This run uses the ASAP7 PDK with modified .lib files. The gates' delay, capacitance and power values were changed, so the results differ from those of the original ASAP7. The other PDK files (.lef, .gds, wire RC) are unchanged.

===== src/rtl/motor_pwm_ctrl_pkg.sv =====
// Shared constants for the motor drive controller: command codes, H-bridge
// direction encodings, per-motor FSM states and the command decoder.
package motor_pwm_ctrl_pkg;

    typedef enum logic [1:0] {
        ST_STOP = 2'd0,
        ST_RUN  = 2'd1,
        ST_DEAD = 2'd2
    } mstate_e;

    localparam logic [1:0] DIR_OFF = 2'b00;
    localparam logic [1:0] DIR_FWD = 2'b10;
    localparam logic [1:0] DIR_REV = 2'b01;

    localparam logic [1:0] MODE_DRIVE = 2'b10;

    localparam logic [5:0] CMD_FWD   = 6'h01;
    localparam logic [5:0] CMD_REV   = 6'h02;
    localparam logic [5:0] CMD_LEFT  = 6'h03;
    localparam logic [5:0] CMD_RIGHT = 6'h04;
    localparam logic [5:0] CMD_STOP  = 6'h09;

    // Returns {right_dir, left_dir}; anything unrecognised decodes as stop.
    function automatic logic [3:0] decode_cmd(input logic [5:0] c);
        logic [3:0] d;
        case (c)
            CMD_FWD:   d = {DIR_FWD, DIR_FWD};
            CMD_REV:   d = {DIR_REV, DIR_REV};
            CMD_LEFT:  d = {DIR_FWD, DIR_REV};
            CMD_RIGHT: d = {DIR_REV, DIR_FWD};
            default:   d = {DIR_OFF, DIR_OFF};
        endcase
        return d;
    endfunction

endpackage


===== src/rtl/motor_pwm_ctrl_motor_chan.sv =====
// One motor channel: STOP/RUN/DEAD FSM, duty ramp toward target, dead-time
// counter on reversal, and a registered PWM enable.
module motor_chan
    import motor_pwm_ctrl_pkg::*;
#(
    parameter int PWM_W    = 8,
    parameter int DEAD_CYC = 16,
    parameter int RAMP_DIV = 4
) (
    input  logic             clk,
    input  logic             rst_n,
    input  logic             enable,
    input  logic [1:0]       tgt_dir,
    input  logic [PWM_W-1:0] tgt_spd,
    input  logic [PWM_W-1:0] cnt_nxt,
    output logic [1:0]       dir,
    output logic             pwm,
    output logic             dead,
    output logic             busy
);

    localparam int DEAD_W = (DEAD_CYC < 2) ? 1 : $clog2(DEAD_CYC + 1);
    localparam int RAMP_W = (RAMP_DIV < 2) ? 1 : $clog2(RAMP_DIV + 1);
    localparam logic [DEAD_W-1:0] DEAD_LOAD = DEAD_W'(DEAD_CYC - 1);
    localparam logic [RAMP_W-1:0] RAMP_LAST = RAMP_W'(RAMP_DIV - 1);
    localparam logic [DEAD_W-1:0] DEAD_ONE  = 1;
    localparam logic [RAMP_W-1:0] RAMP_ONE  = 1;
    localparam logic [PWM_W-1:0]  DUTY_ONE  = 1;

    mstate_e           state, state_n;
    logic [1:0]        dir_n;
    logic [PWM_W-1:0]  duty, duty_n;
    logic [DEAD_W-1:0] dcnt, dcnt_n;
    logic [RAMP_W-1:0] rcnt, rcnt_n;

    always_ff @(posedge clk or negedge rst_n) begin
        if (!rst_n) begin
            state <= ST_STOP;
            dir   <= DIR_OFF;
            duty  <= '0;
            dcnt  <= '0;
            rcnt  <= '0;
            pwm   <= 1'b0;
        end else begin
            state <= state_n;
            dir   <= dir_n;
            duty  <= duty_n;
            dcnt  <= dcnt_n;
            rcnt  <= rcnt_n;
            // Built from next-state values so pwm never lags dir/duty.
            pwm   <= (cnt_nxt < duty_n) && (dir_n != DIR_OFF);
        end
    end

    always_comb begin
        state_n = state;
        dir_n   = dir;
        duty_n  = duty;
        dcnt_n  = dcnt;
        rcnt_n  = rcnt;
        if (!enable) begin
            state_n = ST_STOP;
            dir_n   = DIR_OFF;
            duty_n  = '0;
            dcnt_n  = '0;
            rcnt_n  = '0;
        end else begin
            case (state)
                ST_STOP: begin
                    if (tgt_dir != DIR_OFF) begin
                        state_n = ST_RUN;
                        dir_n   = tgt_dir;
                        duty_n  = '0;
                        rcnt_n  = '0;
                    end
                end
                ST_RUN: begin
                    if (tgt_dir == DIR_OFF) begin
                        state_n = ST_STOP;
                        dir_n   = DIR_OFF;
                        duty_n  = '0;
                        rcnt_n  = '0;
                    end else if (tgt_dir != dir) begin
                        state_n = ST_DEAD;
                        dir_n   = DIR_OFF;
                        duty_n  = '0;
                        dcnt_n  = DEAD_LOAD;
                        rcnt_n  = '0;
                    end else if (duty != tgt_spd) begin
                        if (rcnt == RAMP_LAST) begin
                            rcnt_n = '0;
                            duty_n = (duty < tgt_spd) ? duty + DUTY_ONE : duty - DUTY_ONE;
                        end else begin
                            rcnt_n = rcnt + RAMP_ONE;
                        end
                    end else begin
                        rcnt_n = '0;
                    end
                end
                ST_DEAD: begin
                    // The pending direction is whatever the target says at expiry,
                    // so a stop during dead time lands in STOP.
                    if (dcnt == '0) begin
                        if (tgt_dir == DIR_OFF) begin
                            state_n = ST_STOP;
                        end else begin
                            state_n = ST_RUN;
                            dir_n   = tgt_dir;
                        end
                        duty_n = '0;
                        rcnt_n = '0;
                    end else begin
                        dcnt_n = dcnt - DEAD_ONE;
                    end
                end
                default: begin
                    state_n = ST_STOP;
                    dir_n   = DIR_OFF;
                    duty_n  = '0;
                end
            endcase
        end
    end

    assign dead = (state == ST_DEAD);
    assign busy = dead || ((state == ST_RUN) && (duty != tgt_spd));

endmodule


===== src/rtl/motor_pwm_ctrl.sv =====
// N-motor H-bridge drive controller: command decode, shared PWM counter,
// mode gating and handshake; per-motor behaviour lives in motor_chan.
module motor_pwm_ctrl
    import motor_pwm_ctrl_pkg::*;
#(
    parameter int N_MOTORS = 2,
    parameter int PWM_W    = 8,
    parameter int DEAD_CYC = 16,
    parameter int RAMP_DIV = 4
) (
    input  logic                  clk,
    input  logic                  rst_n,
    input  logic [1:0]            model_s,
    input  logic                  cmd_valid,
    input  logic [5:0]            cmd,
    input  logic [PWM_W-1:0]      cmd_speed,
    output logic                  cmd_ready,
    output logic [2*N_MOTORS-1:0] motor_dir,
    output logic [N_MOTORS-1:0]   motor_pwm,
    output logic [1:0]            model_o,
    output logic                  busy
);

    localparam logic [PWM_W-1:0] CNT_ONE = 1;

    logic                         mode_ok;
    logic                         accept;
    logic [3:0]                   dec;
    logic [PWM_W-1:0]             cnt, cnt_nxt;
    logic [N_MOTORS-1:0][1:0]     tgt_dir;
    logic [PWM_W-1:0]             tgt_spd;
    logic [N_MOTORS-1:0][1:0]     dir_w;
    logic [N_MOTORS-1:0]          dead_w, busy_w;

    assign mode_ok   = (model_s == MODE_DRIVE);
    assign cmd_ready = mode_ok && !(|dead_w);
    assign accept    = cmd_valid && cmd_ready;
    assign dec       = decode_cmd(cmd);
    assign cnt_nxt   = cnt + CNT_ONE;

    always_ff @(posedge clk or negedge rst_n) begin
        if (!rst_n) begin
            model_o <= 2'b00;
            cnt     <= '0;
            tgt_dir <= '0;
            tgt_spd <= '0;
        end else begin
            model_o <= model_s;
            cnt     <= cnt_nxt;
            if (!mode_ok) begin
                tgt_dir <= '0;
                tgt_spd <= '0;
            end else if (accept) begin
                for (int k = 0; k < N_MOTORS; k++)
                    tgt_dir[k] <= (k % 2 == 1) ? dec[3:2] : dec[1:0];
                tgt_spd <= (dec == 4'b0000) ? '0 : cmd_speed;
            end
        end
    end

    for (genvar k = 0; k < N_MOTORS; k++) begin : g_chan
        motor_chan #(
            .PWM_W   (PWM_W),
            .DEAD_CYC(DEAD_CYC),
            .RAMP_DIV(RAMP_DIV)
        ) u_chan (
            .clk    (clk),
            .rst_n  (rst_n),
            .enable (mode_ok),
            .tgt_dir(tgt_dir[k]),
            .tgt_spd(tgt_spd),
            .cnt_nxt(cnt_nxt),
            .dir    (dir_w[k]),
            .pwm    (motor_pwm[k]),
            .dead   (dead_w[k]),
            .busy   (busy_w[k])
        );
    end

    assign motor_dir = dir_w;
    assign busy      = |busy_w;

endmodule


===== config.mk =====
export PLATFORM = asap7
export DESIGN_NAME = motor_pwm_ctrl
export DESIGN_NICKNAME = d
export VERILOG_FILES = /design/src/rtl/motor_pwm_ctrl_pkg.sv /design/src/rtl/motor_pwm_ctrl_motor_chan.sv /design/src/rtl/motor_pwm_ctrl.sv
export SDC_FILE = /design/constraint.sdc
export NUM_CORES = 1
export LEC_CHECK = 0
export CORE_ASPECT_RATIO = 0.7
export CORE_UTILIZATION = 45
export CORNER = TC
export CTS_BUF_LIST = BUFx2_ASAP7_75t_R BUFx4_ASAP7_75t_R BUFx8_ASAP7_75t_R
export CTS_CLUSTER_SIZE = 16
export DETAILED_ROUTE_END_ITERATION = 10
export DONT_BUFFER_PORTS = 1
export PLACE_DENSITY = 0.71
export SETUP_SLACK_MARGIN = 15.0
export SYNTH_ARGS = -nofsm -noshare
export SYNTH_HDL_FRONTEND = slang
export SYNTH_SLANG_ARGS = --single-unit
export TC_NLDM_LIB_FILES = /design/modified/asap7sc7p5t_AO_RVT_TT_nldm_211120.lib /design/modified/asap7sc7p5t_INVBUF_RVT_TT_nldm_220122.lib /design/modified/asap7sc7p5t_OA_RVT_TT_nldm_211120.lib /design/modified/asap7sc7p5t_SIMPLE_RVT_TT_nldm_211120.lib /design/modified/asap7sc7p5t_SEQ_RVT_TT_nldm_220123.lib

===== constraint.sdc =====
# times in ps, capacitances in fF
create_clock -name clk -period 1230 [get_ports clk]
set_clock_uncertainty 15 [all_clocks]
set_input_delay 184.5 -clock clk [delete_from_list [all_inputs] [get_ports clk]]
set_output_delay 184.5 -clock clk [all_outputs]
set_load 2 [all_outputs]

===== asap7_excerpts/config.mk =====
# Some lines of asap7/config.mk
# A value set with ?= is a default, which the design's own settings replace.
export DONT_USE_CELLS          = *x1p*_ASAP7* *xp*_ASAP7*
export DONT_USE_CELLS          += SDF* ICG*
export MIN_ROUTING_LAYER       ?= M2
export MIN_CLK_ROUTING_LAYER   ?= M4
export MAX_ROUTING_LAYER       ?= M7

===== asap7_excerpts/tech.lef =====
# Some lines of asap7/lef/asap7_tech_1x_201209.lef
LAYER M2
  TYPE ROUTING ;
  DIRECTION HORIZONTAL ;
  WIDTH 0.018 ;
  PITCH 0.045 0.036 ;
END M2
LAYER M3
  TYPE ROUTING ;
  DIRECTION VERTICAL ;
  PITCH 0.036 ;
  WIDTH 0.018 ;
END M3
LAYER M4
  TYPE ROUTING ;
  DIRECTION HORIZONTAL ;
  PITCH 0.048 ;
  WIDTH 0.024 ;
END M4
LAYER M5
  TYPE ROUTING ;
  DIRECTION VERTICAL ;
  PITCH 0.048 ;
  WIDTH 0.024 ;
END M5
LAYER M6
  TYPE ROUTING ;
  DIRECTION HORIZONTAL ;
  PITCH 0.064 ;
  WIDTH 0.032 ;
END M6
LAYER M7
  TYPE ROUTING ;
  DIRECTION VERTICAL ;
  PITCH 0.064 ;
  WIDTH 0.032 ;
  TYPE ROUTING ;
  DIRECTION VERTICAL ;
END M7
# Some lines of asap7/lef/asap7sc7p5t_28_R_1x_220121a.lef
SITE asap7sc7p5t
  CLASS CORE ;
  SIZE 0.054 BY 0.270 ;
END asap7sc7p5t

===== asap7_excerpts/setRC.tcl =====
# Some lines of asap7/setRC.tcl
# kohm/um and fF/um, for estimates until the routed wires are extracted.
set_layer_rc -layer M2 -resistance 4.62311E-02 -capacitance 1.84542E-01
set_layer_rc -layer M3 -resistance 3.63251E-02 -capacitance 1.53955E-01
set_layer_rc -layer M4 -resistance 2.03083E-02 -capacitance 1.89434E-01
set_layer_rc -layer M5 -resistance 1.93005E-02 -capacitance 1.71593E-01
set_layer_rc -layer M6 -resistance 1.18619E-02 -capacitance 1.76146E-01
set_layer_rc -layer M7 -resistance 1.25311E-02 -capacitance 1.47030E-01
set_wire_rc -signal -resistance 3.23151E-02 -capacitance 1.73323E-01
set_wire_rc -clock -resistance 5.13971E-02 -capacitance 1.44549E-01

===== asap7_excerpts/modified/cells.lib =====
/* modified .lib: these are not the original PDK's values */
/* An excerpt, not the whole library; the values are the modified ones that the flow read. It holds,
   for a selection of cell families, the type with the most total area after synthesis (run 1). Some
   cells of the worst setup path after synthesis (run 1) are included. Delay tables are given for
   some arcs of that path, cut to the rows and columns near its slews and loads. Of an arc's
   conditions, only those that set its delay on the path are kept. The other tables are samples, cut
   to their first index points. Units and nominal conditions, the same in each file, are given once.
   Everything else is left out. */
/* /design/modified/asap7sc7p5t_AO_RVT_TT_nldm_211120.lib (modified) */
library (asap7sc7p5t_AO_RVT_TT_nldm_211120) {
  delay_model : table_lookup;
  capacitive_load_unit (1,ff);
  leakage_power_unit : "1pW";
  time_unit : "1ps";
  voltage_unit : "1V";
  nom_voltage : 0.7;
  lu_table_template (delay_template_7x7_x1) {
    variable_1 : input_net_transition;
    variable_2 : total_output_net_capacitance;
  }
  cell (AO21x1_ASAP7_75t_R) {
    area : 0.08748;
    leakage_power () {
      value : 165.013;
    }
    pin (Y) {
      direction : output;
      function : "(A1 * A2) + (B)";
      max_capacitance : 46.08;
    }
    pin (A1) {
      direction : input;
      capacitance : 0.528224;
    }
    pin (A2) {
      direction : input;
      capacitance : 0.541519;
    }
    pin (B) {
      direction : input;
      capacitance : 0.5422;
    }
  }
  cell (AO222x2_ASAP7_75t_R) {
    area : 0.17496;
    pin (Y) {
      direction : output;
      function : "(A1 * A2) + (B1 * B2) + (C1 * C2)";
      max_capacitance : 92.16;
      timing () {
        related_pin : "A1";
        timing_sense : positive_unate;
        timing_type : combinational;
        when : "(A2 * B1 * !B2 * C1 * !C2)";
        cell_fall (delay_template_7x7_x1) {
          index_1 ("5, 10, 20, 40");
          index_2 ("1.44, 2.88, 5.76");
          values ( \
            "39.8789, 44.0085, 50.5407", \
            "41.0332, 45.1708, 51.6322", \
            "42.9622, 47.084, 53.6129", \
            "46.6099, 50.7463, 57.2798" \
          );
        }
      }
    }
    pin (A1) {
      direction : input;
      capacitance : 0.520561;
    }
    pin (A2) {
      direction : input;
      capacitance : 0.488933;
    }
    pin (B1) {
      direction : input;
      capacitance : 0.517178;
    }
    pin (B2) {
      direction : input;
      capacitance : 0.474094;
    }
    pin (C1) {
      direction : input;
      capacitance : 0.559687;
    }
    pin (C2) {
      direction : input;
      capacitance : 0.518498;
    }
  }
}
/* /design/modified/asap7sc7p5t_INVBUF_RVT_TT_nldm_220122.lib (modified) */
library (asap7sc7p5t_INVBUF_RVT_TT_nldm_211120) {
  lu_table_template (delay_template_7x7_x1) {
    variable_1 : input_net_transition;
    variable_2 : total_output_net_capacitance;
  }
  power_lut_template (power_template_7x7_x1) {
    variable_1 : input_transition_time;
    variable_2 : total_output_net_capacitance;
  }
  cell (BUFx2_ASAP7_75t_R) {
    area : 0.0729;
    leakage_power () {
      value : 106.412;
    }
    pin (Y) {
      direction : output;
      function : "A";
      max_capacitance : 92.16;
      timing () {
        related_pin : "A";
        timing_sense : positive_unate;
        timing_type : combinational;
        cell_fall (delay_template_7x7_x1) {
          index_1 ("5, 10, 20");
          index_2 ("2.88, 5.76");
          values ( \
            "20.4418, 25.4415", \
            "22.0635, 27.0637", \
            "25.4781, 30.4147" \
          );
        }
      }
    }
    pin (A) {
      direction : input;
      capacitance : 0.502222;
    }
  }
  cell (INVx1_ASAP7_75t_R) {
    area : 0.04374;
    leakage_power () {
      value : 77.2498;
    }
    pin (Y) {
      direction : output;
      function : "!A";
      max_capacitance : 46.08;
      timing () {
        related_pin : "A";
        timing_sense : negative_unate;
        timing_type : combinational;
        cell_fall (delay_template_7x7_x1) {
          index_1 ("40, 80, 160, 320");
          index_2 ("0.72, 1.44, 2.88, 5.76");
          values ( \
            "14.4632, 19.4266, 26.7957, 38.2034", \
            "18.9197, 25.8525, 36.1843, 51.3853", \
            "24.5452, 34.0504, 48.3584, 69.4638", \
            "31.1821, 44.1438, 63.8578, 93.0078" \
          );
        }
      }
      internal_power () {
        related_pin : "A";
        rise_power (power_template_7x7_x1) {
          index_1 ("5, 10");
          index_2 ("0.72, 1.44");
          values ( \
            "0.154402, 0.158441", \
            "0.147621, 0.151432" \
          );
        }
      }
    }
    pin (A) {
      direction : input;
      capacitance : 0.52074;
    }
  }
}
/* /design/modified/asap7sc7p5t_OA_RVT_TT_nldm_211120.lib (modified) */
library (asap7sc7p5t_OA_RVT_TT_nldm_211120) {
  lu_table_template (delay_template_7x7_x1) {
    variable_1 : input_net_transition;
    variable_2 : total_output_net_capacitance;
  }
  cell (OA211x2_ASAP7_75t_R) {
    area : 0.11664;
    pin (Y) {
      direction : output;
      function : "(A1 * B * C) + (A2 * B * C)";
      max_capacitance : 92.16;
      timing () {
        related_pin : "A2";
        timing_sense : positive_unate;
        timing_type : combinational;
        cell_fall (delay_template_7x7_x1) {
          index_1 ("10, 20, 40");
          index_2 ("1.44, 2.88");
          values ( \
            "32.887, 36.8456", \
            "35.7935, 39.7477", \
            "42.454, 46.3592" \
          );
        }
      }
    }
    pin (A1) {
      direction : input;
      capacitance : 0.473449;
    }
    pin (A2) {
      direction : input;
      capacitance : 0.501401;
    }
    pin (B) {
      direction : input;
      capacitance : 0.381998;
    }
    pin (C) {
      direction : input;
      capacitance : 0.39232;
    }
  }
  cell (OA21x2_ASAP7_75t_R) {
    area : 0.10206;
    leakage_power () {
      value : 211.608;
    }
    pin (Y) {
      direction : output;
      function : "(A1 * B) + (A2 * B)";
      max_capacitance : 92.16;
    }
    pin (A1) {
      direction : input;
      capacitance : 0.538043;
    }
    pin (A2) {
      direction : input;
      capacitance : 0.567344;
    }
    pin (B) {
      direction : input;
      capacitance : 0.555474;
    }
  }
}
/* /design/modified/asap7sc7p5t_SIMPLE_RVT_TT_nldm_211120.lib (modified) */
library (asap7sc7p5t_SIMPLE_RVT_TT_nldm_211120) {
  lu_table_template (delay_template_7x7_x1) {
    variable_1 : input_net_transition;
    variable_2 : total_output_net_capacitance;
  }
  power_lut_template (power_template_7x7_x1) {
    variable_1 : input_transition_time;
    variable_2 : total_output_net_capacitance;
  }
  cell (AND3x1_ASAP7_75t_R) {
    area : 0.08748;
    leakage_power () {
      value : 82.6232;
    }
    pin (Y) {
      direction : output;
      function : "(A * B * C)";
      max_capacitance : 46.08;
      timing () {
        related_pin : "A";
        timing_sense : positive_unate;
        timing_type : combinational;
        cell_fall (delay_template_7x7_x1) {
          index_1 ("20, 40, 80");
          index_2 ("0.72, 1.44, 2.88");
          values ( \
            "25.5841, 29.1966, 35.8019", \
            "31.775, 35.552, 42.3272", \
            "40.1927, 44.2245, 51.1554" \
          );
        }
      }
    }
    pin (A) {
      direction : input;
      capacitance : 0.701808;
    }
    pin (B) {
      direction : input;
      capacitance : 0.658088;
    }
    pin (C) {
      direction : input;
      capacitance : 0.657225;
    }
  }
  cell (FAx1_ASAP7_75t_R) {
    area : 0.20412;
    pin (CON) {
      direction : output;
      function : "(!A * !B) + (!A * !CI) + (!B * !CI)";
      max_capacitance : 46.08;
      timing () {
        related_pin : "CI";
        timing_sense : negative_unate;
        timing_type : combinational;
        when : "(!A * B)";
        cell_rise (delay_template_7x7_x1) {
          index_1 ("20, 40");
          index_2 ("2.88, 5.76, 11.52");
          values ( \
            "54.1329, 84.6786, 145.105", \
            "62.9856, 93.3384, 153.863" \
          );
        }
      }
    }
    pin (SN) {
      direction : output;
      function : "(A * B * !CI) + (A * !B * CI) + (!A * B * CI) + (!A * !B * !CI)";
      max_capacitance : 46.08;
    }
    pin (A) {
      direction : input;
      capacitance : 1.71734;
    }
    pin (B) {
      direction : input;
      capacitance : 1.87691;
    }
    pin (CI) {
      direction : input;
      capacitance : 1.40479;
    }
  }
  cell (MAJx2_ASAP7_75t_R) {
    area : 0.13122;
    leakage_power () {
      value : 159.279;
    }
    pin (Y) {
      direction : output;
      function : "(A * B) + (A * C) + (B * C)";
      max_capacitance : 92.16;
    }
    pin (A) {
      direction : input;
      capacitance : 0.561761;
    }
    pin (B) {
      direction : input;
      capacitance : 1.06005;
    }
    pin (C) {
      direction : input;
      capacitance : 0.901469;
    }
  }
  cell (NAND2x1_ASAP7_75t_R) {
    area : 0.08748;
    leakage_power () {
      value : 72.9884;
    }
    pin (Y) {
      direction : output;
      function : "(!A) + (!B)";
      max_capacitance : 46.08;
      timing () {
        related_pin : "A";
        timing_sense : negative_unate;
        timing_type : combinational;
        cell_rise (delay_template_7x7_x1) {
          index_1 ("10, 20, 40, 80, 160");
          index_2 ("0.72, 1.44, 2.88, 5.76");
          values ( \
            "18.0178, 22.5795, 31.1651, 48.2556", \
            "23.4685, 27.9442, 36.6363, 53.7258", \
            "31.7839, 37.7272, 47.8963, 65.1452", \
            "43.4949, 51.9228, 65.4886, 86.9369", \
            "60.2455, 71.7477, 90.2477, 119.928" \
          );
        }
      }
    }
    pin (A) {
      direction : input;
      capacitance : 0.881263;
    }
    pin (B) {
      direction : input;
      capacitance : 0.881395;
    }
  }
  cell (NOR2x1_ASAP7_75t_R) {
    area : 0.08748;
    leakage_power () {
      value : 86.1659;
    }
    pin (Y) {
      direction : output;
      function : "(!A * !B)";
      max_capacitance : 46.08;
      timing () {
        related_pin : "A";
        timing_sense : negative_unate;
        timing_type : combinational;
        cell_rise (delay_template_7x7_x1) {
          index_1 ("5, 10");
          index_2 ("0.72, 1.44");
          values ( \
            "8.26157, 10.759", \
            "9.60001, 12.1172" \
          );
        }
      }
    }
    pin (A) {
      direction : input;
      capacitance : 1.11151;
    }
    pin (B) {
      direction : input;
      capacitance : 1.12907;
    }
  }
  cell (OR3x1_ASAP7_75t_R) {
    area : 0.08748;
    leakage_power () {
      value : 142.253;
    }
    pin (Y) {
      direction : output;
      function : "(A) + (B) + (C)";
      max_capacitance : 46.08;
      internal_power () {
        related_pin : "C";
        rise_power (power_template_7x7_x1) {
          index_1 ("5, 10");
          index_2 ("0.72, 1.44");
          values ( \
            "0.0782447, 0.0815184", \
            "0.0753598, 0.0785727" \
          );
        }
      }
    }
    pin (A) {
      direction : input;
      capacitance : 0.66249;
    }
    pin (B) {
      direction : input;
      capacitance : 0.619429;
    }
    pin (C) {
      direction : input;
      capacitance : 0.61975;
    }
  }
  cell (OR4x2_ASAP7_75t_R) {
    area : 0.11664;
    pin (Y) {
      direction : output;
      function : "(A) + (B) + (C) + (D)";
      max_capacitance : 92.16;
      timing () {
        related_pin : "B";
        timing_sense : positive_unate;
        timing_type : combinational;
        cell_fall (delay_template_7x7_x1) {
          index_1 ("10, 20");
          index_2 ("1.44, 2.88, 5.76");
          values ( \
            "56.9894, 63.0641, 72.5941", \
            "59.7555, 65.8305, 75.3868" \
          );
        }
      }
    }
    pin (A) {
      direction : input;
      capacitance : 0.665562;
    }
    pin (B) {
      direction : input;
      capacitance : 0.617766;
    }
    pin (C) {
      direction : input;
      capacitance : 0.614123;
    }
    pin (D) {
      direction : input;
      capacitance : 0.633627;
    }
  }
  cell (TIEHIx1_ASAP7_75t_R) {
    area : 0.04374;
    leakage_power () {
      value : 0.973285;
    }
    pin (H) {
      direction : output;
      function : "1";
    }
  }
  cell (XNOR2x2_ASAP7_75t_R) {
    area : 0.16038;
    leakage_power () {
      value : 257.825;
    }
    pin (Y) {
      direction : output;
      function : "(A * B) + (!A * !B)";
      max_capacitance : 92.16;
      timing () {
        related_pin : "A";
        timing_sense : positive_unate;
        timing_type : combinational;
        when : "B";
        cell_rise (delay_template_7x7_x1) {
          index_1 ("5, 10");
          index_2 ("1.44, 2.88, 5.76");
          values ( \
            "33.963, 39.6948, 49.538", \
            "35.7537, 41.4848, 51.3299" \
          );
        }
      }
    }
    pin (A) {
      direction : input;
      capacitance : 0.972655;
    }
    pin (B) {
      direction : input;
      capacitance : 0.940348;
    }
  }
}
/* /design/modified/asap7sc7p5t_SEQ_RVT_TT_nldm_220123.lib (modified) */
library (asap7sc7p5t_SEQ_RVT_TT_nldm_220123) {
  lu_table_template (delay_template_7x7) {
    variable_1 : input_net_transition;
    variable_2 : total_output_net_capacitance;
  }
  power_lut_template (passive_power_template_7x1) {
    variable_1 : input_transition_time;
  }
  cell (DFFASRHQNx1_ASAP7_75t_R) {
    area : 0.37908;
    leakage_power () {
      value : 251.043;
    }
    pin (QN) {
      direction : output;
      function : "IQN";
      max_capacitance : 46.08;
      timing () {
        related_pin : "CLK";
        timing_sense : non_unate;
        timing_type : rising_edge;
        cell_fall (delay_template_7x7) {
          index_1 ("5, 10");
          index_2 ("2.88, 5.76, 11.52, 23.04");
          values ( \
            "100.824, 120.968, 153.39, 211.555", \
            "103.418, 123.562, 155.991, 214.15" \
          );
        }
      }
    }
    pin (CLK) {
      direction : input;
      capacitance : 0.486044;
      internal_power () {
        when : "(!D * !RESETN * !SETN * !QN)";
        rise_power (passive_power_template_7x1) {
          index_1 ("5, 10, 20");
          values ( \
            "0.293715, 0.290519, 0.285151" \
          );
        }
      }
    }
    pin (D) {
      direction : input;
      capacitance : 0.589763;
    }
    pin (RESETN) {
      direction : input;
      capacitance : 0.776779;
    }
    pin (SETN) {
      direction : input;
      capacitance : 1.13342;
    }
    ff (IQN,IQNN) {
      clear : "!SETN";
      clocked_on : "CLK";
      next_state : "!D";
      preset : "!RESETN";
    }
  }
}

# results with the modified .lib
## Cells and area after synthesis (run 1), for the excerpt's cell types

Cells by type:

| cell type | number | total area (um2) |
|---|---|---|
| DFFASRHQNx1 | 64 | 24.261 |
| INVx1 | 70 | 3.062 |
| OR3x1 | 34 | 2.974 |
| OA21x2 | 29 | 2.960 |
| AO21x1 | 32 | 2.799 |
| XNOR2x2 | 17 | 2.726 |
| NAND2x1 | 28 | 2.449 |
| AND3x1 | 26 | 2.274 |
| OA211x2 | 17 | 1.983 |
| BUFx2 | 26 | 1.895 |
| NOR2x1 | 21 | 1.837 |
| MAJx2 | 5 | 0.656 |
| AO222x2 | 2 | 0.350 |
| FAx1 | 1 | 0.204 |
| OR4x2 | 1 | 0.117 |
| TIEHIx1 | 1 | 0.044 |
| other types (32) | 181 | 22.249 |
| all cells | 555 | 72.842 |

## Worst setup path after synthesis (run 1), arc by arc

No wires, ideal clock.

| launch | value |
|---|---|
| kind | register to register |
| clock arrival at the launching flip-flop | 0.0 ps |

Arc by arc:

| cell type | timing arc | edge in and out | input slew (ps) | load capacitance (fF) | cell delay (ps) |
|---|---|---|---|---|---|
| DFFASRHQNx1 | CLK to QN | rise to fall | 0.0 | 5.76 | 118.4 |
| NAND2x1 | A to Y | fall to rise | 84.7 | 1.34 | 51.9 |
| INVx1 | A to Y | rise to fall | 53.8 | 2.17 | 25.9 |
| AO221x1 | B1 to Y | fall to fall | 29.0 | 1.58 | 35.3 |
| AO21x1 | A1 to Y | fall to fall | 17.0 | 0.50 | 21.2 |
| BUFx2 | A to Y | fall to fall | 8.5 | 5.14 | 25.5 |
| NAND2x1 | A to Y | fall to rise | 20.5 | 3.94 | 43.2 |
| INVx1 | A to Y | rise to fall | 64.7 | 1.40 | 23.1 |
| FAx1 | CI to CON | fall to rise | 25.9 | 2.90 | 57.0 |
| INVx1 | A to Y | rise to fall | 108.4 | 3.34 | 43.3 |
| AND3x1 | A to Y | fall to fall | 49.7 | 0.66 | 33.5 |
| AND4x1 | D to Y | fall to fall | 12.3 | 0.62 | 24.6 |
| OR4x2 | B to Y | fall to fall | 11.6 | 1.83 | 59.1 |
| AND3x1 | A to Y | fall to fall | 24.0 | 0.42 | 25.3 |
| AO221x1 | A2 to Y | fall to fall | 8.9 | 0.90 | 29.5 |
| MAJx2 | C to Y | fall to fall | 12.6 | 1.33 | 39.1 |
| AO222x2 | A1 to Y | fall to fall | 16.1 | 0.50 | 39.5 |
| OA211x2 | A2 to Y | fall to fall | 11.7 | 0.59 | 31.0 |

| end of the path | value |
|---|---|
| data arrival time | 726.4 ps |
| data required time | 1,202.2 ps |
| path slack | 475.8 ps |

# results with the modified .lib
==> metrics, run 1 <==
vias per cell 8.174; Period minus WS final about 850 ps; mean routed wirelength per cell 2.309 um; port bufs 0; CTS Buf Count 9; largest net degree at the start of global routing 65; clk sinks 64; worst min path class register to register; Place WS 391.9 ps; critical path's top delay family simple AND/OR/NAND/NOR gates; Max FO, Critical Path 12; Buf/Inv on CP 2; Die W 17.21 um; core area 159.8 sq um; #FFs+latches synth 64; post-synth cell types 48; layout cell share with drive strength beyond 1 between 20% and 30%; Mean Syn Cell Area 0.1312 sq um; setup ws final 376.7 ps; Final nets 614; top_reg_cell synth DFFASRHQNx1; Initial Util 45.59%; Worst EP arrival slightly below 900 ps; Total Wirelength 1.563 mm; crit path cell chain XNOR2x2, NAND2x1, AO221x1, AO21x1, NAND2x1, INVx1, FAx1, INVx1, AND3x1, AND4x1, OR4x2, AND3x1, AO221x1, MAJx2, AO222x2, OA211x2; FMAX 1172 MHz; most common cell after layout, fill and taps aside INVx1; Setup Fix Bufs, Post-CTS 0; routability cong. 0.5754; yosys warns 1; CTS tree built; crit path launch type register; Area growth syn-to-layout 5.044%; Worst VDD drop 0.4318 mV; fraction of registers with async set/reset 100.0%; TritonRoute pass-1 iters 4; Worst-Skew Late Latency just over 60 ps; max_cap viols 0; Multi-input gate area 42.44 sq um; post-DP HPWL 1.156 mm; Row Count 39; Cells after Synth about 560; max_slew headroom 35.63%; final hold viol count 0; Data required, critical path 1268 ps; Setup Crit Path Kind register to register; Final setup viols 0; die span in y 12.64 um; I/O pins 29; clk root buf BUFx4; commonest non-fill, non-tap cells in the layout 70 x INVx1, 64 x DFFASRHQNx1, 64 x TIEHIx1, 34 x OR3x1, 32 x AO21x1; Seq/Total Area, Yosys 33.31%; cell area after synthesis between 70 and 80 sq um; Antenna Cells 0; DRT iter0 DRCs between 150 and 200; P per Cell Area 1096 nW/um^2; H-tree levels 3; first-pass GRT wire length 2.480 mm; Critical Path Slowest Stage Cell DFFASRHQNx1; GRT Resource Usage Total 8.752%; Remaining DRCs 0; Max Slew Vio Count 0; DR vias 5534; CTS Hold Buffers Added 0; Tightest Pin Transition slightly above 200 ps; Congestion Overflow GR 0; Placed Area 75.04 sq um; die area 217.6 sq um; clock buffer depth 2; Crit. End Element register; status finished clean; crit share post-route 69.38%; RSZ-0062 raised after global routing false; Leak 71.14 nW; TNS Setup 0 ps; Layout fillers 815; max incr delay on CP ~150 ps; clock-pin slew on the worst setup and hold paths 21 ps; vias in the first global route 4938; design area 76.52 sq um; Reg area ~24 sq um; CTS resizes 0; Detail Route Antenna Nets 0
-- cells by family (layout without fill, tap and decap cells) --
logic type	count (synthesis)	after routing	synth area share (%)
adder cells (fa/ha/maj)	6	6	1.181
other	1	64	0.06005
flip-flops	64	64	33.31
buffers and inverters	108	89	8.367
XOR/XNOR	26	26	5.805
AO/OA/AOI/OAI	154	154	25.96
AND/OR/NAND/NOR	196	196	25.32
-- registers in the layout, indices dropped and copies added, names as in the netlist --
register and count:
cnt 8, g_chan.u_chan.dcnt 10, g_chan.u_chan.dir 4, g_chan.u_chan.duty 16
g_chan.u_chan.pwm 2, g_chan.u_chan.rcnt 6, g_chan.u_chan.state 4, model_o 2
tgt_dir 4, tgt_spd 8
-- Yosys cell counts (all sizes together), types with 6 or more instances --
library cell | number | share of area (%)
INV | 72 | 4.4
DFFASRHQN | 64 | 33
BUF | 36 | 4.0
AO21 | 34 | 4.1
OR3 | 34 | 4.1
OA21 | 29 | 4.1
NAND2 | 28 | 3.4
AND3 | 26 | 3.1
AND2 | 24 | 3.0
AND4 | 21 | 3.0
NOR2 | 21 | 2.5
XNOR2 | 21 | 4.7
OA211 | 17 | 2.7
OR2 | 15 | 1.8
AO22 | 11 | 2.0
OAI21 | 11 | 1.8
OR4 | 9 | 1.3
AO221 | 8 | 1.6
AOI21 | 8 | 1.3
AO32 | 7 | 1.1
OR5 | 7 | 1.1
AND5 | 6 | 0.96
AOI22 | 6 | 1.2
-- path summary, 6_finish.rpt --
check	from	end	slack, ps	cells past startpoint
worst min-delay path	g_chan[1].u_chan.dcnt[4]	g_chan[1].u_chan.dcnt[4]	68	1
worst max register to register	g_chan[0].u_chan.duty[3]	g_chan[0].u_chan.pwm	377	16
worst max-delay path	g_chan[0].u_chan.duty[3]	g_chan[0].u_chan.pwm	377	16
min in group asynchronous	rst_n	g_chan[0].u_chan.rcnt[2]	68	0
max in group asynchronous	rst_n	g_chan[0].u_chan.dcnt[4]	1094	0
worst min register to register	g_chan[1].u_chan.dcnt[4]	g_chan[1].u_chan.dcnt[4]	68	1
-- metal layers --
| metal | wire length [um] | up-vias | track usage (%) |
|---|---|---|---|
| M1 | - | 1986 | - |
| M2 | 594 | 3114 | 20.75 |
| M3 | 761 | 379 | 17.10 |
| M4 | 169 | 53 | 3.037 |
| M5 | 38 | 2 | 1.929 |
| M6 | 0 | 0 | 0 |
| M7 | 0 | - | 0 |
-- report_power, final --
group / switching (mW) / leakage, nW / internal, mW
clock: 0.0236 / 1.51 / 0.0139
sequential: 0.000351 / 8.11 / 0.0388
combinational: 0.00510 / 61.5 / 0.00214
total: 0.0290 / 71.1 / 0.0548
-- cell type report --
class / count / share of cell area, %
multi-input combinational: 382 / 55.47
sequential: 64 / 31.71
inverter: 72 / 4.154
tie: 64 / 3.659
tap: 78 / 2.973
clock buffer: 13 / 1.582
clock inverter: 3 / 0.3430
timing repair buffer: 1 / 0.1143
-- stage by stage --
step	util [%]	power (mW)	instances	hold WS, ps
finish	47.89	0.08387	677	68.11
global route	47.89	0.08688	677	61.36
CTS	47.89	0.08443	677	66.23
detailed placement	46.97	0.04748	661	69.77
global placement	46.97	0.04744	661	67.83
floorplan	-	0.04704	618	50.04
Note: power is estimated with default switching activity, not from simulation.
==> inputs of run 2 (changes only) <==
==> constraint.sdc (replaced) <==
# times in ps, capacitances in fF
create_clock -name clk -period 810 [get_ports clk]
set_clock_uncertainty 15 [all_clocks]
set_input_delay 121.5 -clock clk [delete_from_list [all_inputs] [get_ports clk]]
set_output_delay 121.5 -clock clk [all_outputs]
set_load 2 [all_outputs]
# results with the modified .lib
==> metrics, run 2 (same netlist as run 1, synthesis figures left out) <==
Die W 17.21 um (unchanged); I/O pins 29 (unchanged); worst min path class input pin to asynchronous set/reset pin; max_cap viols 0 (unchanged); reg2reg start g_chan[0].u_chan.duty[7]; final hold viol count 0 (unchanged); most common cell after layout, fill and taps aside INVx1; Reg with most FFs g_chan.u_chan.duty; RSZ-0062 raised after global routing false; first-pass GRT wire length 2.465 mm (-0.60%); CTS Buf Count 9 (unchanged); Period minus WS final 775.3 ps (-78.02 ps); core area 159.8 sq um (unchanged); crit share post-route 95.72% (+26 points); Data required, critical path 847 ps (-421 ps); max FFs per register 16 (unchanged); Leak 73.07 nW (+2.7%); M2 WL 594 um (unchanged); flop2flop setup slack 35 ps (-342 ps); Worst-Skew Late Latency 61 ps (about the same); biggest regs g_chan.u_chan.duty x16, g_chan.u_chan.dcnt x10; status finished clean; worst hold slack 5.464 ps (-62.65 ps); die span in y 12.64 um (unchanged); max incr delay on CP 116 ps (-37 ps); Congestion Overflow GR 0 (unchanged); clk root buf BUFx4; port bufs 0 (unchanged); P per Cell Area 1625 nW/um^2 (+48%); RR Endpoint g_chan[0].u_chan.pwm; Worst VDD drop 0.6261 mV (+45%); Max FO, Critical Path 7 (-5); DR vias 5594 (+1.1%); Worst EP arrival 812 ps (-79 ps); Total Wirelength 1.564 mm (about the same); DRT iter0 DRCs 143 (-16%); Final setup viols 0 (unchanged); H-tree levels 3 (unchanged); M4 WL 179 um (+5.9%); clock-pin slew on the worst setup and hold paths 22 ps (about the same); GRT Resource Usage Total 8.753% (about the same); clock buffer depth 2 (unchanged); layout cell share with drive strength beyond 1 27.05% (+1.5 points); largest net degree at the start of global routing 65 (unchanged); Remaining DRCs 0 (unchanged); post-DP HPWL 1.182 mm (+2.3%); TritonRoute pass-1 iters 4 (unchanged); setup ws final 34.67 ps (-342.0 ps); vias per cell 8.131 (-0.53%); commonest non-fill, non-tap cells in the layout 70 x INVx1, 64 x DFFASRHQNx1, 64 x TIEHIx1, 34 x OR3x1, 32 x AO21x1; Top Metal Used M5; Detail Route Antenna Nets 0 (unchanged); Max Slew Vio Count 0 (unchanged); Area growth syn-to-layout 6.445%; Final nets 626 (+2.0%); Initial Util 45.59% (unchanged); Antenna Cells 0 (unchanged); FMAX 1290 MHz (+10%); vias in the first global route 4885 (-1.1%); crit path cell chain XNOR2x1, AND2x2, NAND3x1, AO21x1, NAND2x2, INVx1, FAx1, INVx1, AND3x1, AND4x1, OR4x2, AND3x1, AO221x1, MAJx2, AO222x2, OA211x2; routability cong. 0.5756 (about the same); die area 217.6 sq um (unchanged); max_slew headroom 47.66% (+12 points); Row Count 39 (unchanged); clk sinks 64 (unchanged); TNS Setup 0 ps (unchanged); Crit. End Element register; Place WS 25.08 ps (-366.8 ps); Routed M3 length 750 um (-1.4%); FF-to-FF path depth 16 (unchanged); CTS tree built; crit path launch type register; Layout fillers 829 (+1.7%); Critical Path Slowest Stage Cell DFFASRHQNx1; Tightest Pin Transition 167.5 ps (-38.49 ps); mean routed wirelength per cell 2.273 um (-1.5%); Setup Crit Path Kind register to register
-- run 2: area by class of cell --
| type | instances | area, sq um | area share [%] |
|---|---|---|---|
| multi-input cells | 382 | 42.50 | 54.81 |
| flip-flops and latches | 64 | 24.26 | 31.29 |
| inverters | 72 | 3.178 | 4.099 |
| tie cells | 64 | 2.799 | 3.610 |
| well taps | 78 | 2.274 | 2.933 |
| repair buffers | 13 | 1.137 | 1.467 |
| clock buffers | 11 | 1.064 | 1.373 |
| clock inverters | 4 | 0.3208 | 0.4137 |
-- run 2: metrics by stage --
stage                     power [mW]  instances  area, sq um  util [%]
after CTS                     0.1265        685        77.22     48.33
final                         0.1260        688        77.54     48.53
after global routing          0.1303        688        77.54     48.53
after floorplan              0.07140        618        75.60         -
after detailed placement     0.07215        670        75.83     47.46
after global placement       0.07209        670        75.83     47.46
-- run 2: how the worst max path moves through the flow --
stage / from / end
2_1_floorplan: g_chan[0].u_chan.duty[1] / g_chan[0].u_chan.pwm
3_3_place_gp: tgt_spd[5] / g_chan[0].u_chan.pwm
3_5_place_dp: tgt_spd[2] / g_chan[0].u_chan.pwm
4_1_cts: tgt_spd[2] / g_chan[0].u_chan.pwm
5_1_grt: g_chan[0].u_chan.duty[7] / g_chan[0].u_chan.pwm
6_report: g_chan[0].u_chan.duty[7] / g_chan[0].u_chan.pwm
-- run 2: per-layer routing --
metal | up-vias | track usage, %
M2 | 3102 | 21.35
M1 | 2010 | -
M3 | 434 | 16.85
M6 | 0 | 0
M5 | 0 | 2.042
M7 | - | 0
M4 | 48 | 2.644
-- run 2: critical path, delay by kind of cell, from the launching register on --
kind	cells	cell delay [ps]
buffers and inverters	2	68
AOI/OAI and AO/OA	4	150
DFF	1	116
and+or+nand+nor	7	262
xor gates and xnor gates	1	52
adders and majority gates	2	102
-- run 2: report_power, final --
group	leakage [nW]	total, mW	switching (mW)	internal (mW)
sequential	8.11	0.0594	0.000504	0.0588
clock	1.49	0.0554	0.0359	0.0195
combinational	63.5	0.0112	0.00780	0.00335
-- run 2: repair_timing --
action	in CTS	in global routing
gates resized for setup	0	1
setup buffers	0	3
hold buffers	0	0
endpoints found under the setup margin	0	1
endpoints found under the hold margin	0	0
==> inputs of run 3 (changes only) <==
--- a/config.mk
+++ b/config.mk
@@ -12,7 +12,6 @@
 export CTS_CLUSTER_SIZE = 16
 export DETAILED_ROUTE_END_ITERATION = 10
 export DONT_BUFFER_PORTS = 1
-export PLACE_DENSITY = 0.71
 export SETUP_SLACK_MARGIN = 15.0
 export SYNTH_ARGS = -nofsm -noshare
 export SYNTH_HDL_FRONTEND = slang
# results with the modified .lib
==> metrics, run 3 (same netlist as run 1, synthesis figures left out) <==
max FFs per register 16 (unchanged); M2 WL 661 um (+11%); post-route insts no fill 692 (+0.58%); worst min path class input pin to asynchronous set/reset pin; clk sinks 64 (unchanged); post-DP HPWL 1.208 mm (+2.1%); max_cap viols 0 (unchanged); FMAX 1342 MHz (+4.0%); Antenna Cells 0 (unchanged); max_slew headroom 47.05% (-0.62 points); final hold viol count 0 (unchanged); M4 WL 154 um (-14%); Final nets 629 (+0.48%); Setup Crit Path Kind register to register; first-pass GRT wire length 2.480 mm (+0.61%); RSZ-0062 raised after global routing false; Tightest Pin Transition 169.5 ps (+1.972 ps); clock-pin slew on the worst setup and hold paths 22 ps (about the same); Worst-Skew Late Latency 62 ps (about the same); Crit. End Element register; layout cell share with drive strength beyond 1 27.52% (+0.48 points); DRT iter0 DRCs 190 (+33%); Die W 17.21 um (unchanged); Max Slew Vio Count 0 (unchanged); core area 159.8 sq um (unchanged); H-tree levels 3 (unchanged); Period minus WS final 745.2 ps (-30.09 ps); Row Count 39 (unchanged); commonest non-fill, non-tap cells in the layout 70 x INVx1, 64 x DFFASRHQNx1, 64 x TIEHIx1, 34 x OR3x1, 32 x AO21x1; Reg with most FFs g_chan.u_chan.duty; clock buffer depth 2 (unchanged); die span in y 12.64 um (unchanged); vias in the first global route 4830 (-1.1%); grt M3 use 16.70% (-0.15 points); Data required, critical path 849 ps (about the same); CTS Buf Count 9 (unchanged); TNS Setup 0 ps (unchanged); CTS tree built; Leak 73.74 nW (+0.92%); Place WS 18.02 ps (-7.063 ps); design area 77.93 sq um (+0.51%); biggest regs g_chan.u_chan.duty x16, g_chan.u_chan.dcnt x10; GRT Resource Usage Total 8.889% (+0.14 points); M2 usage 22.11% (+0.76 points); Total Wirelength 1.610 mm (+2.9%); status finished clean; P per Cell Area 1673 nW/um^2 (+3.0%); Initial Util 45.59% (unchanged); max incr delay on CP 115 ps (about the same); Worst EP arrival 784 ps (-29 ps); Worst VDD drop 0.7913 mV (+26%); Max FO, Critical Path 7 (unchanged); most common cell after layout, fill and taps aside INVx1; Placed Instances 672 (+0.30%); DR vias 5606 (+0.21%); largest net degree at the start of global routing 65 (unchanged); die area 217.6 sq um (unchanged); crit share post-route 92.01% (-3.7 points); mean routed wirelength per cell 2.327 um (+2.3%); Detail Route Antenna Nets 0 (unchanged); Congestion Overflow GR 0 (unchanged); routability cong. 0.5917 (+2.8%); TritonRoute pass-1 iters 4 (unchanged); crit path cell chain XNOR2x1, AND2x2, NAND3x1, AO21x1, NAND2x2, INVx1, FAx1, INVx1, AND3x1, AND4x1, OR4x2, AND3x1, AO221x1, MAJx2, AO222x2, OA211x2; Area growth syn-to-layout 6.985%; Final setup viols 0 (unchanged); Remaining DRCs 0 (unchanged); clk root buf BUFx4; total power 130.4 uW (+3.5%); global route hottest layer M2; Routed M3 length 755 um (+0.67%); crit path launch type register; port bufs 0 (unchanged); GR Util M4 2.858% (+0.21 points); I/O pins 29 (unchanged); vias per cell 8.101 (-0.36%); Layout fillers 848 (+2.3%); worst hold slack 5.226 ps (-0.2378 ps); Util after Layout 48.77% (+0.25 points); Placed Area 76.01 sq um (+0.23%); Critical Path Slowest Stage Cell DFFASRHQNx1; setup ws final 64.76 ps (+30.09 ps)
==> run 3: cell count changes in the layout (fill, tap and decap cells not counted), sizes merged <==
cell,change
INV,+1
BUF,+3
==> run 3: path summary, 6_finish.rpt <==
path                                           from                  endpoint  slack (ps)  depth (start not counted)
max                        g_chan[0].u_chan.duty[7]      g_chan[0].u_chan.pwm          65                         16
min                                           rst_n      g_chan[1].u_chan.pwm           5                          0
max reg2reg                g_chan[0].u_chan.duty[7]      g_chan[0].u_chan.pwm          65                         16
min reg2reg                g_chan[1].u_chan.dcnt[4]  g_chan[1].u_chan.dcnt[4]          68                          1
max in group asynchronous                     rst_n  g_chan[0].u_chan.duty[2]         737                          0
min in group clk                         model_s[0]                model_o[0]          21                          0
==> run 3: metal layers <==
layer / part of all wire [%] / vias up
M4: 9.6 / 45
M7: 0 / -
M5: 2.4 / 0
M6: 0 / 0
M1: - / 2015
M3: 47 / 369
M2: 41 / 3177
==> run 3: power breakdown <==
group          internal [mW]  total, mW  leakage [nW]  switching [mW]
clock                 0.0211     0.0596          1.79          0.0385
sequential            0.0588     0.0593          8.11        0.000504
combinational        0.00341     0.0115          63.8         0.00805
total                 0.0833      0.130          73.7          0.0470
==> run 3: cell type report <==
| cell class | count | area [sq um] | area share (%) |
|---|---|---|---|
| Clock buffer | 11 | 1.064 | 1.366 |
| Clock inverter | 5 | 0.4666 | 0.5987 |
| Inverter | 72 | 3.178 | 4.079 |
| Multi-Input combinational cell | 382 | 42.50 | 54.54 |
| Sequential cell | 64 | 24.26 | 31.13 |
| Tap cell | 78 | 2.274 | 2.919 |
| Tie cell | 64 | 2.799 | 3.592 |
| Timing Repair Buffer | 16 | 1.385 | 1.777 |
==> run 3: critical path: cells and delay by family (launching register included) <==
family,cells,cell delay (ps)
xor+xnor,1,53
flops,1,115
fa+ha+maj,2,83
compound gates,4,151
simple gates,7,259
buf+inv,2,61
==> run 3: repair_timing <==
| item | 4_1_cts | 5_1_grt |
|---|---|---|
| endpoints found under the hold margin | 0 | 5 |
| pin swaps | 0 | 1 |
| cloned | 0 | 0 |
| hold buffers | 0 | 1 |
| endpoints found under the setup margin | 1 | 1 |
| resized for setup | 1 | 0 |
| setup buffers | 1 | 2 |
